File: src/rtl/mux8_scan_ctrl.sv
// Scan sequencer for an 8-to-1 mux: drives a word onto the mux inputs, walks the
// select lines, captures the mux output per channel and flags any disagreement.
module mux8_scan_ctrl #(
    parameter int LSB_FIRST = 1,
    parameter int GAP       = 0
) (
    input  logic       clk,
    input  logic       rst,
    input  logic       load_valid,
    output logic       load_ready,
    input  logic [7:0] load_data,
    output logic [7:0] mux_data,
    output logic [2:0] sel,
    output logic       en,
    input  logic       f,
    output logic       bit_strobe,
    output logic       last,
    output logic [7:0] rx_data,
    output logic       done,
    output logic       mismatch
);

    typedef enum logic [1:0] {
        IDLE  = 2'd0,
        SHIFT = 2'd1,
        WAIT  = 2'd2,
        DONE  = 2'd3
    } state_t;

    localparam logic [2:0] START_SEL = (LSB_FIRST != 0) ? 3'd0 : 3'd7;
    localparam logic [2:0] END_SEL   = (LSB_FIRST != 0) ? 3'd7 : 3'd0;
    localparam logic [3:0] GAP_LOAD  = (GAP > 0) ? 4'(GAP - 1) : 4'd0;
    localparam bit         HAS_GAP   = (GAP > 0);

    state_t     state_r, state_nxt_s;
    logic [2:0] sel_r, sel_nxt_s;
    logic [3:0] cnt_r, cnt_nxt_s;
    logic [7:0] mux_data_r, mux_data_nxt_s;
    logic [7:0] rx_data_r, rx_data_nxt_s;
    logic       mismatch_r, mismatch_nxt_s;
    logic       en_r, bit_strobe_r, last_r, done_r, load_ready_r;
    logic       last_nxt_s;

    function automatic logic [2:0] step_sel(input logic [2:0] s);
        if (LSB_FIRST != 0) begin
            step_sel = s + 3'd1;
        end else begin
            step_sel = s - 3'd1;
        end
    endfunction

    // Next-state, select walk, capture and result evaluation
    always_comb begin
        state_nxt_s    = state_r;
        sel_nxt_s      = sel_r;
        cnt_nxt_s      = cnt_r;
        mux_data_nxt_s = mux_data_r;
        rx_data_nxt_s  = rx_data_r;
        mismatch_nxt_s = mismatch_r;
        case (state_r)
            IDLE: begin
                sel_nxt_s = START_SEL;
                if (load_valid && load_ready_r) begin
                    mux_data_nxt_s = load_data;
                    rx_data_nxt_s  = 8'h00;
                    mismatch_nxt_s = 1'b0;
                    state_nxt_s    = SHIFT;
                end else begin
                    state_nxt_s = IDLE;
                end
            end
            SHIFT: begin
                rx_data_nxt_s[sel_r] = f;
                if (sel_r == END_SEL) begin
                    // Compare against the word including the bit captured this edge
                    mismatch_nxt_s = (rx_data_nxt_s != mux_data_r);
                    state_nxt_s    = DONE;
                end else if (!HAS_GAP) begin
                    sel_nxt_s = step_sel(sel_r);
                end else begin
                    cnt_nxt_s   = GAP_LOAD;
                    state_nxt_s = WAIT;
                end
            end
            WAIT: begin
                if (cnt_r == 4'd0) begin
                    sel_nxt_s   = step_sel(sel_r);
                    state_nxt_s = SHIFT;
                end else begin
                    cnt_nxt_s = cnt_r - 4'd1;
                end
            end
            DONE: begin
                sel_nxt_s   = START_SEL;
                state_nxt_s = IDLE;
            end
            default: begin
                sel_nxt_s   = START_SEL;
                state_nxt_s = IDLE;
            end
        endcase
        last_nxt_s = (state_nxt_s == SHIFT) && (sel_nxt_s == END_SEL);
    end

    // State, datapath and registered output decode
    always_ff @(posedge clk) begin
        if (rst) begin
            state_r      <= IDLE;
            sel_r        <= START_SEL;
            cnt_r        <= 4'd0;
            mux_data_r   <= 8'h00;
            rx_data_r    <= 8'h00;
            mismatch_r   <= 1'b0;
            en_r         <= 1'b0;
            bit_strobe_r <= 1'b0;
            last_r       <= 1'b0;
            done_r       <= 1'b0;
            load_ready_r <= 1'b0;
        end else begin
            state_r      <= state_nxt_s;
            sel_r        <= sel_nxt_s;
            cnt_r        <= cnt_nxt_s;
            mux_data_r   <= mux_data_nxt_s;
            rx_data_r    <= rx_data_nxt_s;
            mismatch_r   <= mismatch_nxt_s;
            en_r         <= (state_nxt_s == SHIFT);
            bit_strobe_r <= (state_nxt_s == SHIFT);
            last_r       <= last_nxt_s;
            done_r       <= (state_nxt_s == DONE);
            load_ready_r <= (state_nxt_s == IDLE);
        end
    end

    assign load_ready = load_ready_r;
    assign mux_data   = mux_data_r;
    assign sel        = sel_r;
    assign en         = en_r;
    assign bit_strobe = bit_strobe_r;
    assign last       = last_r;
    assign rx_data    = rx_data_r;
    assign done       = done_r;
    assign mismatch   = mismatch_r;

endmodule
File: config.mk
export PLATFORM = ihp-sg13g2
export DESIGN_NAME = mux8_scan_ctrl
export DESIGN_NICKNAME = d
export VERILOG_FILES = /design/src/rtl/mux8_scan_ctrl.sv
export SDC_FILE = /design/constraint.sdc
export NUM_CORES = 1
export LEC_CHECK = 0
export BUFFER_PORTS_ARGS = -buffer_cell sg13g2_buf_2
export CORE_UTILIZATION = 40
export CTS_CLUSTER_SIZE = 4
export DETAILED_ROUTE_END_ITERATION = 8
export HOLD_SLACK_MARGIN = 0.12
export PLACE_DENSITY = 0.66
export SETUP_SLACK_MARGIN = 0.05
export SYNTH_ARGS = -nofsm -noshare
export SYNTH_HDL_FRONTEND = slang
export SYNTH_SLANG_ARGS = --single-unit
File: constraint.sdc
create_clock -name clk -period 1.2 [get_ports clk]
set_input_delay 0.12 -clock clk [delete_from_list [all_inputs] [get_ports clk]]
set_output_delay 0.12 -clock clk [all_outputs]
set_load 0.03 [all_outputs]
==> summary.txt, run 1 <==
Status
  • Status: completed

Floorplanning
  • Starting Density: 41.2%
  • Die H: 124 um
  • IO Pins: 37
  • Well tap count: 0
  • Core area: 7680 um2
  • Die area: 15400 um2
  • FP Rows: 23
  • Die Span X: 124 um

Drt
  • Via count: 1677
  • Metal4 WL post-DR: 122 um
  • Wire length on Metal2: 3.53 mm
  • DRT antenna net count: 0
  • DRT Pass-1 Iters: 4
  • Via/cell ratio: 5.50
  • Wire per inst: 21.2 um
  • Initial DRC Count: 86
  • Routed length on Metal3: 2.81 mm
  • DR top layer: Metal4
  • DRC Markers: 0
  • Total Routed Length: 6.47 mm

Job
  • Max-cap violations: 0

Worst setup path
  • Worst Path Max Fanout: 8
  • Buffers & Inverters on Critical Path: 1
  • Crit-path cells: buf_4 -> nand3b_1 -> mux2_1 -> nand3_1 -> nor4_2 -> a21oi_1
  • Top cell family by delay on the critical path: simple AND/OR/NAND/NOR gates
  • Critical Path End Type: flip-flop
  • Slowest Stage Delay on Critical Path: 0.23 ns
  • Worst Path Class, Setup: flip-flop to flip-flop
  • Crit path max-delay cell type: dfrbpq_2
  • Startpoint Class: flip-flop
  • Crit path DAT: 1.19 ns
  • Crit path required time: 1.31 ns

Global routing
  • Maximum number of pins on one net before global-route repair: 9
  • Vias in the first global route: 1718
  • Initial antenna violation count: 0
  • First-pass GRT wire length: 10.4 mm
  • Total GRT Usage: 6.08%
  • Remaining global-route overflow: 0

Place
  • Post-DP HPWL: 4.82 mm
  • Gpl congestion: 0.467
  • Port-buffer cells: 36

Pwr
  • Max VDD drop: 0.00758 V
  • Pleak: 238 nW
  • Pwr Density: 519 nW/um2

Timing
  • RSZ-0062 raised after global routing: false
  • Pins Over Slew Limit: 0
  • Max-fanout violation count: 0
  • Max_slew headroom: 86.6%
  • Skew final: 0.00682 ns
  • Final setup violation count: 0
  • Final Hold Fails: 0
  • Worst slew pin tran: 0.335 ns
  • Fin crit period: 1.08 ns
  • Fmax: 923 MHz
  • Tightest hold margin: 0.236 ns
  • Period Utilization, post-route: 90.2%
  • Setup TNS: 0 ns

Finish
  • Antenna Diode Count: 0
  • Area delta synth->final: 29.3%
  • Filler instances: 472
  • Final nets: 317
  • Share of layout cells above drive strength 1: 20.3%

Logic synthesis
  • Mapped Area: 3160 um2
  • Synth top cells by count: 36 x nor2_1, 30 x dfrbpq_1, 18 x o21ai_1
  • Top-area cell type share of the netlist area: 46.5%
  • Avg Inst Size Synth: 15.1 um2
  • Mapped Cells: 210
  • Area contributors post-synth: dfrbpq_1 46%, nor2_1 8.3%, o21ai_1 5.2%
  • Synth cell types: 31
  • Synth Flop Type: dfrbpq_1
  • Synth Register Bits: 30
  • Yosys Warn Count: 1
  • Top-count cell post-synth: nor2_1
  • Yosys top cell by area: dfrbpq_1
  • Seq/Total Area, Yosys: 46.5%

Clocking
  • Clock slew at reported path FFs: 0.04 ns
  • Clk sink count: 30
  • Clock buffer depth: 2
  • Num CTS Buffers: 9
  • Worst-skew pair later-pin latency: 0.22 ns
  • Root Buffer: buf_4
  • CTS tree: built
  • H-tree lvl count: 3

Worst hold path
  • Worst hold path type: input pin to flip-flop
[worst paths after layout]
kind	startpoint	end	slack, ns	cells past startpoint
worst min register to register	cnt_r[3]$_SDFFE_PP0P_	cnt_r[3]$_SDFFE_PP0P_	0.30	2
worst max register to register	sel[0]$_SDFF_PP0_	mismatch$_SDFFE_PP0P_	0.12	6
worst max-delay path	sel[0]$_SDFF_PP0_	mismatch$_SDFFE_PP0P_	0.12	6
worst min-delay path	load_valid	load_ready$_SDFF_PP0_	0.24	4
[state kept, by name, indices dropped and copies added (netlist names)]
register / count
sel: 3
mux_data: 8
last: 1
load_ready: 1
done: 1
rx_data: 8
state_r: 2
cnt_r: 4
mismatch: 1
bit_strobe: 1
[what timing repair did]
item	CTS	global route
hold buffers	9	0
hold endpoints to repair	11	0
gates resized for setup	2	7
setup endpoints to repair	2	7
setup buffers	2	0
pin swaps	1	0
[cells by family (layout without fill, tap and decap cells)]
family	count (synthesis)	count (layout)	share of synthesized area, %
compound gates	48	48	14.7
xor+xnor	3	3	1.38
buf+inv	24	90	6.48
flops	30	30	46.5
mux	5	5	2.87
other cells	1	30	0.230
simple gates	99	99	27.8
[where the power goes]
| group | switching (mW) | internal (mW) | total (mW) |
|---|---|---|---|
| clock | 0.250 | 0.279 | 0.529 |
| sequential | 0.0144 | 1.38 | 1.39 |
| combinational | 0.114 | 0.0845 | 0.199 |
| total | 0.378 | 1.74 | 2.12 |
[routing by layer]
metal	vias up	global-route usage [%]
Metal3	26	9.26
Metal5	-	0
Metal2	751	15.9
Metal4	0	0
Metal1	900	-
[worst register-to-register path: stages, from the launching register on]
cell and delay, ns:
dfrbpq_2 0.23, buf_4 0.14, nand3b_1 0.12, mux2_1 0.16, nand3_1 0.08, nor4_2 0.15
a21oi_1 0.08
[final cells by class]
cell class	instances	area (um2)	share of cell area, %
tie	30	218	5.32
inverter	12	67.1	1.64
sequential	30	1480	36.1
multi-input combinational	155	1500	36.8
timing repair buffer	67	684	16.7
clock buffer	9	131	3.19
clock inverter	2	10.9	0.266
[metrics by stage]
| stage | instance area [um2] | std cells | total power, mW | util [%] | setup WS, ns |
|---|---|---|---|---|---|
| floorplan | 3370 | 239 | 1.52 | - | 0.0742 |
| global placement | 3740 | 283 | 1.58 | 48.7 | 0.0352 |
| detailed placement | 3740 | 283 | 1.59 | 48.7 | -0.0148 |
| CTS | 4060 | 305 | 2.13 | 52.9 | 0.0456 |
| global route | 4090 | 305 | 2.20 | 53.3 | 0.0513 |
| finish | 4090 | 305 | 2.12 | 53.3 | 0.117 |
[placed cells by master, fill, tap and decap left out, types with 2 or more instances in the layout]
cell type / n
nand3_1: 3
dfrbpq_1: 27
and2_1: 4
o21ai_1: 18
mux2_1: 5
nand2_1: 6
xnor2_1: 2
buf_4: 11
nor2b_1: 12
inv_1: 13
and4_1: 2
nand2b_1: 8
a22oi_1: 10
nor2_1: 36
buf_1: 16
nor4_1: 3
buf_2: 38
buf_8: 2
nor3_1: 10
dlygate4sd3_1: 9
tiehi: 30
dfrbpq_2: 3
nand2b_2: 2
nand3b_1: 5
a21o_1: 2
a21oi_1: 17
Note: power is estimated with default switching activity, not from simulation.
==> run 2: changes to the inputs <==
--- a/config.mk
+++ b/config.mk
@@ -8,5 +8,4 @@
 export BUFFER_PORTS_ARGS = -buffer_cell sg13g2_buf_2
 export CORE_UTILIZATION = 40
-export CTS_CLUSTER_SIZE = 4
 export DETAILED_ROUTE_END_ITERATION = 8
 export HOLD_SLACK_MARGIN = 0.12
==> constraint.sdc (replaced) <==
create_clock -name clk -period 1.2 [get_ports clk]
set_input_delay 0.06 -clock clk [delete_from_list [all_inputs] [get_ports clk]]
set_output_delay 0.06 -clock clk [all_outputs]
set_load 0.03 [all_outputs]
==> run 2 against run 1 <==
- sequential share of layout area up 0.19 points
- core utilization down 0.28 points
- register-to-register slack lost 0.02 ns
- hold slack got worse by 0.052 ns
- wire length decreased by 1.2%
- via count fell by 1.7%
- critical path depth is the same
- combinational power about the same
- non-clock buffer count shrank 2
- sequential cell count is the same
- sequential power barely moved
- critical path type unchanged
- largest cell class unchanged
- highest routed layer unchanged
==> summary.txt, run 2 (synthesis results as in run 1) <==
Worst setup path
  • Crit-path cells: buf_4 -> nand2_1 -> nor4_2 -> nand3_1 -> nor4_1 -> a21oi_1
  • Crit path DAT: 1.21 ns (+0.02 ns)
  • Crit path max-delay cell type: dfrbpq_2
  • Startpoint Class: flip-flop
  • Crit path required time: 1.30 ns (about the same)
  • Slowest Stage Delay on Critical Path: 0.23 ns (about the same)
  • Critical Path End Type: flip-flop
  • Worst Path Max Fanout: 8 (unchanged)
  • Worst Path Class, Setup: flip-flop to flip-flop

Worst hold path
  • Worst hold path type: input pin to flip-flop

Global routing
  • Remaining global-route overflow: 0 (unchanged)
  • Maximum number of pins on one net before global-route repair: 9 (unchanged)
  • First-pass GRT wire length: 10.5 mm (+1.5%)
  • Total GRT Usage: 6.15% (+0.072 points)
  • Initial antenna violation count: 0 (unchanged)
  • Vias in the first global route: 1756 (+2.2%)

Clocking
  • CTS tree: built
  • Root Buffer: buf_4
  • Num CTS Buffers: 9 (unchanged)
  • Worst-skew pair later-pin latency: 0.22 ns (about the same)
  • Clock slew at reported path FFs: 0.04 ns (about the same)
  • H-tree lvl count: 3 (unchanged)
  • Clk sink count: 30 (unchanged)
  • Clock buffer depth: 2 (unchanged)

Timing
  • Skew final: 0.00510 ns (-0.00172 ns)
  • Tightest hold margin: 0.184 ns (-0.0523 ns)
  • Fin crit period: 1.10 ns (+0.0218 ns)
  • RSZ-0062 raised after global routing: false
  • Final Hold Fails: 0 (unchanged)
  • Max_slew headroom: 86.7% (about the same)
  • Fmax: 905 MHz (-2.0%)
  • Max-fanout violation count: 0 (unchanged)
  • Period Utilization, post-route: 92.1% (+1.8 points)
  • Final setup violation count: 0 (unchanged)
  • Worst slew pin tran: 0.334 ns (-0.000511 ns)
  • Pins Over Slew Limit: 0 (unchanged)
  • Setup TNS: 0 ns (unchanged)

Finish
  • Filler instances: 457 (-3.2%)
  • Area delta synth->final: 28.6%
  • Share of layout cells above drive strength 1: 20.1% (-0.20 points)
  • Antenna Diode Count: 0 (unchanged)
  • Non-Filler Instances: 303 (-0.66%)
  • Final nets: 315 (-0.63%)
  • Commonest non-fill, non-tap cell in the layout: buf_2
  • Most frequent cells in the layout: 39 x buf_2, 36 x nor2_1, 30 x tiehi

Drt
  • Initial DRC Count: 70 (-19%)
  • DRT antenna net count: 0 (unchanged)
  • Via count: 1648 (-1.7%)
  • Wire per inst: 21.1 um (-0.59%)
  • Via/cell ratio: 5.44 (-1.1%)
  • DRT Pass-1 Iters: 4 (unchanged)
  • Total Routed Length: 6.39 mm (-1.2%)
  • DRC Markers: 0 (unchanged)

Job
  • Max-cap violations: 0 (unchanged)

Place
  • Gpl congestion: 0.467 (about the same)
  • Port-buffer cells: 36 (unchanged)
  • Post-DP HPWL: 4.85 mm (+0.53%)
  • Inst Count DP: 282 (-0.35%)

Floorplanning
  • FP Rows: 23 (unchanged)
  • Well tap count: 0 (unchanged)
  • Core area: 7680 um2 (unchanged)
  • Die Span X: 124 um (unchanged)
  • IO Pins: 37 (unchanged)
  • Starting Density: 41.2% (unchanged)
  • Die area: 15400 um2 (unchanged)
  • Die H: 124 um (unchanged)

Pwr
  • Max VDD drop: 0.00352 V (-54%)
  • Pwr Density: 521 nW/um2 (+0.41%)
  • Pleak: 242 nW (+1.4%)
  • Pwr Total: 2.12 mW (-0.13%)

Status
  • Status: completed
-- run 2: cell types whose count changed in the layout (fill, tap and decap cells not counted) --
cell      before  now
buf_1         16   13
buf_2         38   39
nand2_2        1    0
nand2b_1       8    9
nand2b_2       2    1
nand2_1        6    7
-- run 2: routing by layer --
layer	track usage (%)	part of all wire, %	routed length, um
Metal4	0.215	1.5	94
Metal3	9.26	43	2760
Metal2	16.1	55	3540
Metal5	0	0	0
-- run 2: area by class of cell --
type,instances,area [um2],share of cell area [%]
Clock buffer,9,131,3.21
Timing Repair Buffer,65,671,16.5
Clock inverter,2,10.9,0.268
Multi-Input combinational cell,155,1500,36.8
Sequential cell,30,1480,36.3
Tie cell,30,218,5.35
Inverter,12,67.1,1.65
-- run 2: final timing paths --
path / end / slack, ns / cells after the start / startpoint
hold / removal: load_ready$_SDFF_PP0_ / 0.18 / 4 / load_valid
hold reg to reg: cnt_r[3]$_SDFFE_PP0P_ / 0.31 / 2 / cnt_r[3]$_SDFFE_PP0P_
setup reg to reg: mismatch$_SDFFE_PP0P_ / 0.1 / 6 / sel[0]$_SDFF_PP0_
setup / recovery: mismatch$_SDFFE_PP0P_ / 0.1 / 6 / sel[0]$_SDFF_PP0_
-- run 2: timing repair --
| item | in CTS | in global routing |
|---|---|---|
| endpoints found under the hold margin | 14 | 0 |
| setup buffers | 0 | 1 |
| hold buffers | 9 | 0 |
| gates resized for setup | 2 | 5 |
| endpoints found under the setup margin | 1 | 8 |
| gates cloned | 0 | 0 |
| pin swaps | 0 | 1 |
-- run 2: metrics by stage --
step / utilization [%] / area, um2 / setup slack, ns
3_3_place_gp: 48.7 / 3740 / 0.0503
4_1_cts: 52.5 / 4030 / 0.0600
5_1_grt: 53.0 / 4070 / 0.0286
2_1_floorplan: - / 3370 / 0.0742
6_report: 53.0 / 4070 / 0.0952
3_5_place_dp: 48.7 / 3740 / 0.00201
-- run 2: report_power, final --
group	switching [mW]	internal, mW	total, mW
Sequential	0.0142	1.38	1.39
Clock	0.250	0.279	0.528
Combinational	0.112	0.0842	0.196
Total	0.376	1.74	2.12
-- run 2: critical path: cells and delay by family, from the launching register on --
| family | cells | cell delay (ns) |
|---|---|---|
| and+or+nand+nor | 4 | 0.53 |
| AOI/OAI and AO/OA | 1 | 0.09 |
| buffers and inverters | 1 | 0.13 |
| DFF | 1 | 0.23 |
==> run 3: changes to the inputs <==
- CELL_PAD_IN_SITES_DETAIL_PLACEMENT: unset -> 1
- CELL_PAD_IN_SITES_GLOBAL_PLACEMENT: unset -> 1
- PLACE_DENSITY: 0.66 -> 0.81
==> run 3 against run 2 <==
- final cell count grew 2.3%
- combinational power grew 3%
- non-clock buffer count grew 7
- register-to-register slack lost 0.03 ns
- critical path type unchanged
- largest power group unchanged
- highest routed layer is now Metal5
==> summary.txt, run 3 (synthesis results as in run 1) <==
Finish
  • Share of layout cells above drive strength 1: 19.7% (-0.45 points)
  • Commonest non-fill, non-tap cell in the layout: buf_2
  • Area delta synth->final: 29.5%
  • Final nets: 322 (+2.2%)
  • Most frequent cells in the layout: 42 x buf_2, 36 x nor2_1, 30 x tiehi
  • Antenna Diode Count: 0 (unchanged)
  • Non-Filler Instances: 310 (+2.3%)
  • Final Core Density: 53.3% (+0.35 points)
  • Final instance area: 4100 um2 (+0.67%)
  • Filler instances: 576 (+26%)

Global routing
  • Total GRT Usage: 7.04% (+0.89 points)
  • Vias in the first global route: 1901 (+8.3%)
  • First-pass GRT wire length: 12.0 mm (+14%)
  • Maximum number of pins on one net before global-route repair: 9 (unchanged)
  • Initial antenna violation count: 0 (unchanged)
  • Remaining global-route overflow: 0 (unchanged)

Floorplanning
  • FP Rows: 23 (unchanged)
  • Die H: 124 um (unchanged)
  • IO Pins: 37 (unchanged)
  • Well tap count: 0 (unchanged)
  • Die area: 15400 um2 (unchanged)
  • Die Span X: 124 um (unchanged)
  • Starting Density: 41.2% (unchanged)
  • Core area: 7680 um2 (unchanged)

Worst setup path
  • Startpoint Class: flip-flop
  • Crit path required time: 1.30 ns (about the same)
  • Crit path DAT: 1.24 ns (+0.03 ns)
  • Critical Path End Type: flip-flop
  • Slowest Stage Delay on Critical Path: 0.22 ns (about the same)
  • Buffers & Inverters on Critical Path: 1 (unchanged)
  • Crit-path cells: buf_2 -> nand3b_1 -> mux2_1 -> o21ai_1 -> nor4_1 -> a21oi_1
  • Worst Path Class, Setup: flip-flop to flip-flop
  • Top cell family by delay on the critical path: simple AND/OR/NAND/NOR gates
  • Worst Path Max Fanout: 6 (-2)
  • Crit path max-delay cell type: dfrbpq_1

Pwr
  • Pwr Total: 2.13 mW (+0.69%)
  • Max VDD drop: 0.00535 V (+52%)
  • Pleak: 206 nW (-15%)
  • Pwr Density: 521 nW/um2 (about the same)

Clocking
  • H-tree lvl count: 3 (unchanged)
  • Worst-skew pair later-pin latency: 0.22 ns (about the same)
  • Clock slew at reported path FFs: 0.04 ns (about the same)
  • CTS tree: built
  • Root Buffer: buf_4
  • Num CTS Buffers: 9 (unchanged)
  • Clock buffer depth: 2 (unchanged)
  • Clk sink count: 30 (unchanged)

Timing
  • Setup TNS: 0 ns (unchanged)
  • Max_slew headroom: 85.4% (-1.2 points)
  • Final setup violation count: 0 (unchanged)
  • Final WS setup: 0.0654 ns (-0.0298 ns)
  • Skew final: 0.00745 ns (+0.00236 ns)
  • Max-fanout violation count: 0 (unchanged)
  • Period Utilization, post-route: 94.5% (+2.5 points)
  • Worst slew pin tran: 0.366 ns (+0.0313 ns)
  • Fmax: 881 MHz (-2.6%)
  • Tightest hold margin: 0.191 ns (+0.00717 ns)
  • Fin crit period: 1.13 ns (+0.0298 ns)
  • Pins Over Slew Limit: 0 (unchanged)
  • Final Hold Fails: 0 (unchanged)

Place
  • Inst Count DP: 287 (+1.8%)
  • Gpl congestion: 0.486 (+4.2%)
  • Area post-placement: 3740 um2 (about the same)
  • Port-buffer cells: 36 (unchanged)
  • Pre-CTS WS: 0.0479 ns (+0.0459 ns)
  • Post-DP HPWL: 5.37 mm (+11%)

Drt
  • DRC Markers: 0 (unchanged)
  • DRT Pass-1 Iters: 6 (+2)
  • Initial DRC Count: 54 (-23%)
  • Wire per inst: 24.7 um (+17%)
  • DRT antenna net count: 0 (unchanged)
  • Via/cell ratio: 5.67 (+4.3%)
  • Total Routed Length: 7.65 mm (+20%)
  • Via count: 1759 (+6.7%)

Status
  • Status: completed

Worst hold path
  • Worst hold path type: input pin to flip-flop

Job
  • Max-cap violations: 0 (unchanged)
## run 3: final cells by class
cell class / count / area, um2 / share of cell area, %
clock buffer: 9 / 131 / 3.19
timing repair buffer: 72 / 697 / 17.0
multi-input combinational: 155 / 1500 / 36.5
clock inverter: 2 / 10.9 / 0.266
inverter: 12 / 70.8 / 1.73
tie: 30 / 218 / 5.32
sequential: 30 / 1470 / 36.0
## run 3: timing repair
| item | CTS | global route |
|---|---|---|
| hold endpoints to repair | 14 | 0 |
| hold buffers | 10 | 0 |
| gates resized for setup | 0 | 10 |
| pin swaps | 1 | 1 |
| setup endpoints to repair | 1 | 12 |
| setup buffers | 1 | 1 |
## run 3: worst register-to-register path, stage delays in order (launching register included)
cell      delay [ns]
dfrbpq_1        0.22
buf_2           0.12
nand3b_1        0.15
mux2_1          0.16
o21ai_1         0.07
nor4_1          0.20
a21oi_1         0.10
## run 3: power by group
part           switching [mW]  internal (mW)
clock network           0.258          0.279
registers              0.0153           1.38
logic                   0.120         0.0827
total                   0.393           1.74
## run 3: final timing paths
path / startpoint / endpoint / slack, ns / depth (start not counted)
setup / recovery: sel[0]$_SDFF_PP0_ / mismatch$_SDFFE_PP0P_ / 0.07 / 6
hold / removal: load_valid / load_ready$_SDFF_PP0_ / 0.19 / 4
setup reg to reg: sel[0]$_SDFF_PP0_ / mismatch$_SDFFE_PP0P_ / 0.07 / 6
hold reg to reg: cnt_r[3]$_SDFFE_PP0P_ / cnt_r[3]$_SDFFE_PP0P_ / 0.31 / 2
## run 3: routing by layer
| layer | vias to the layer above | track usage (%) | routed length, um |
|---|---|---|---|
| Metal1 | 909 | - | - |
| Metal3 | 42 | 10.8 | 3310 |
| Metal5 | - | 0 | 12 |
| Metal4 | 4 | 0 | 165 |
| Metal2 | 804 | 18.3 | 4150 |
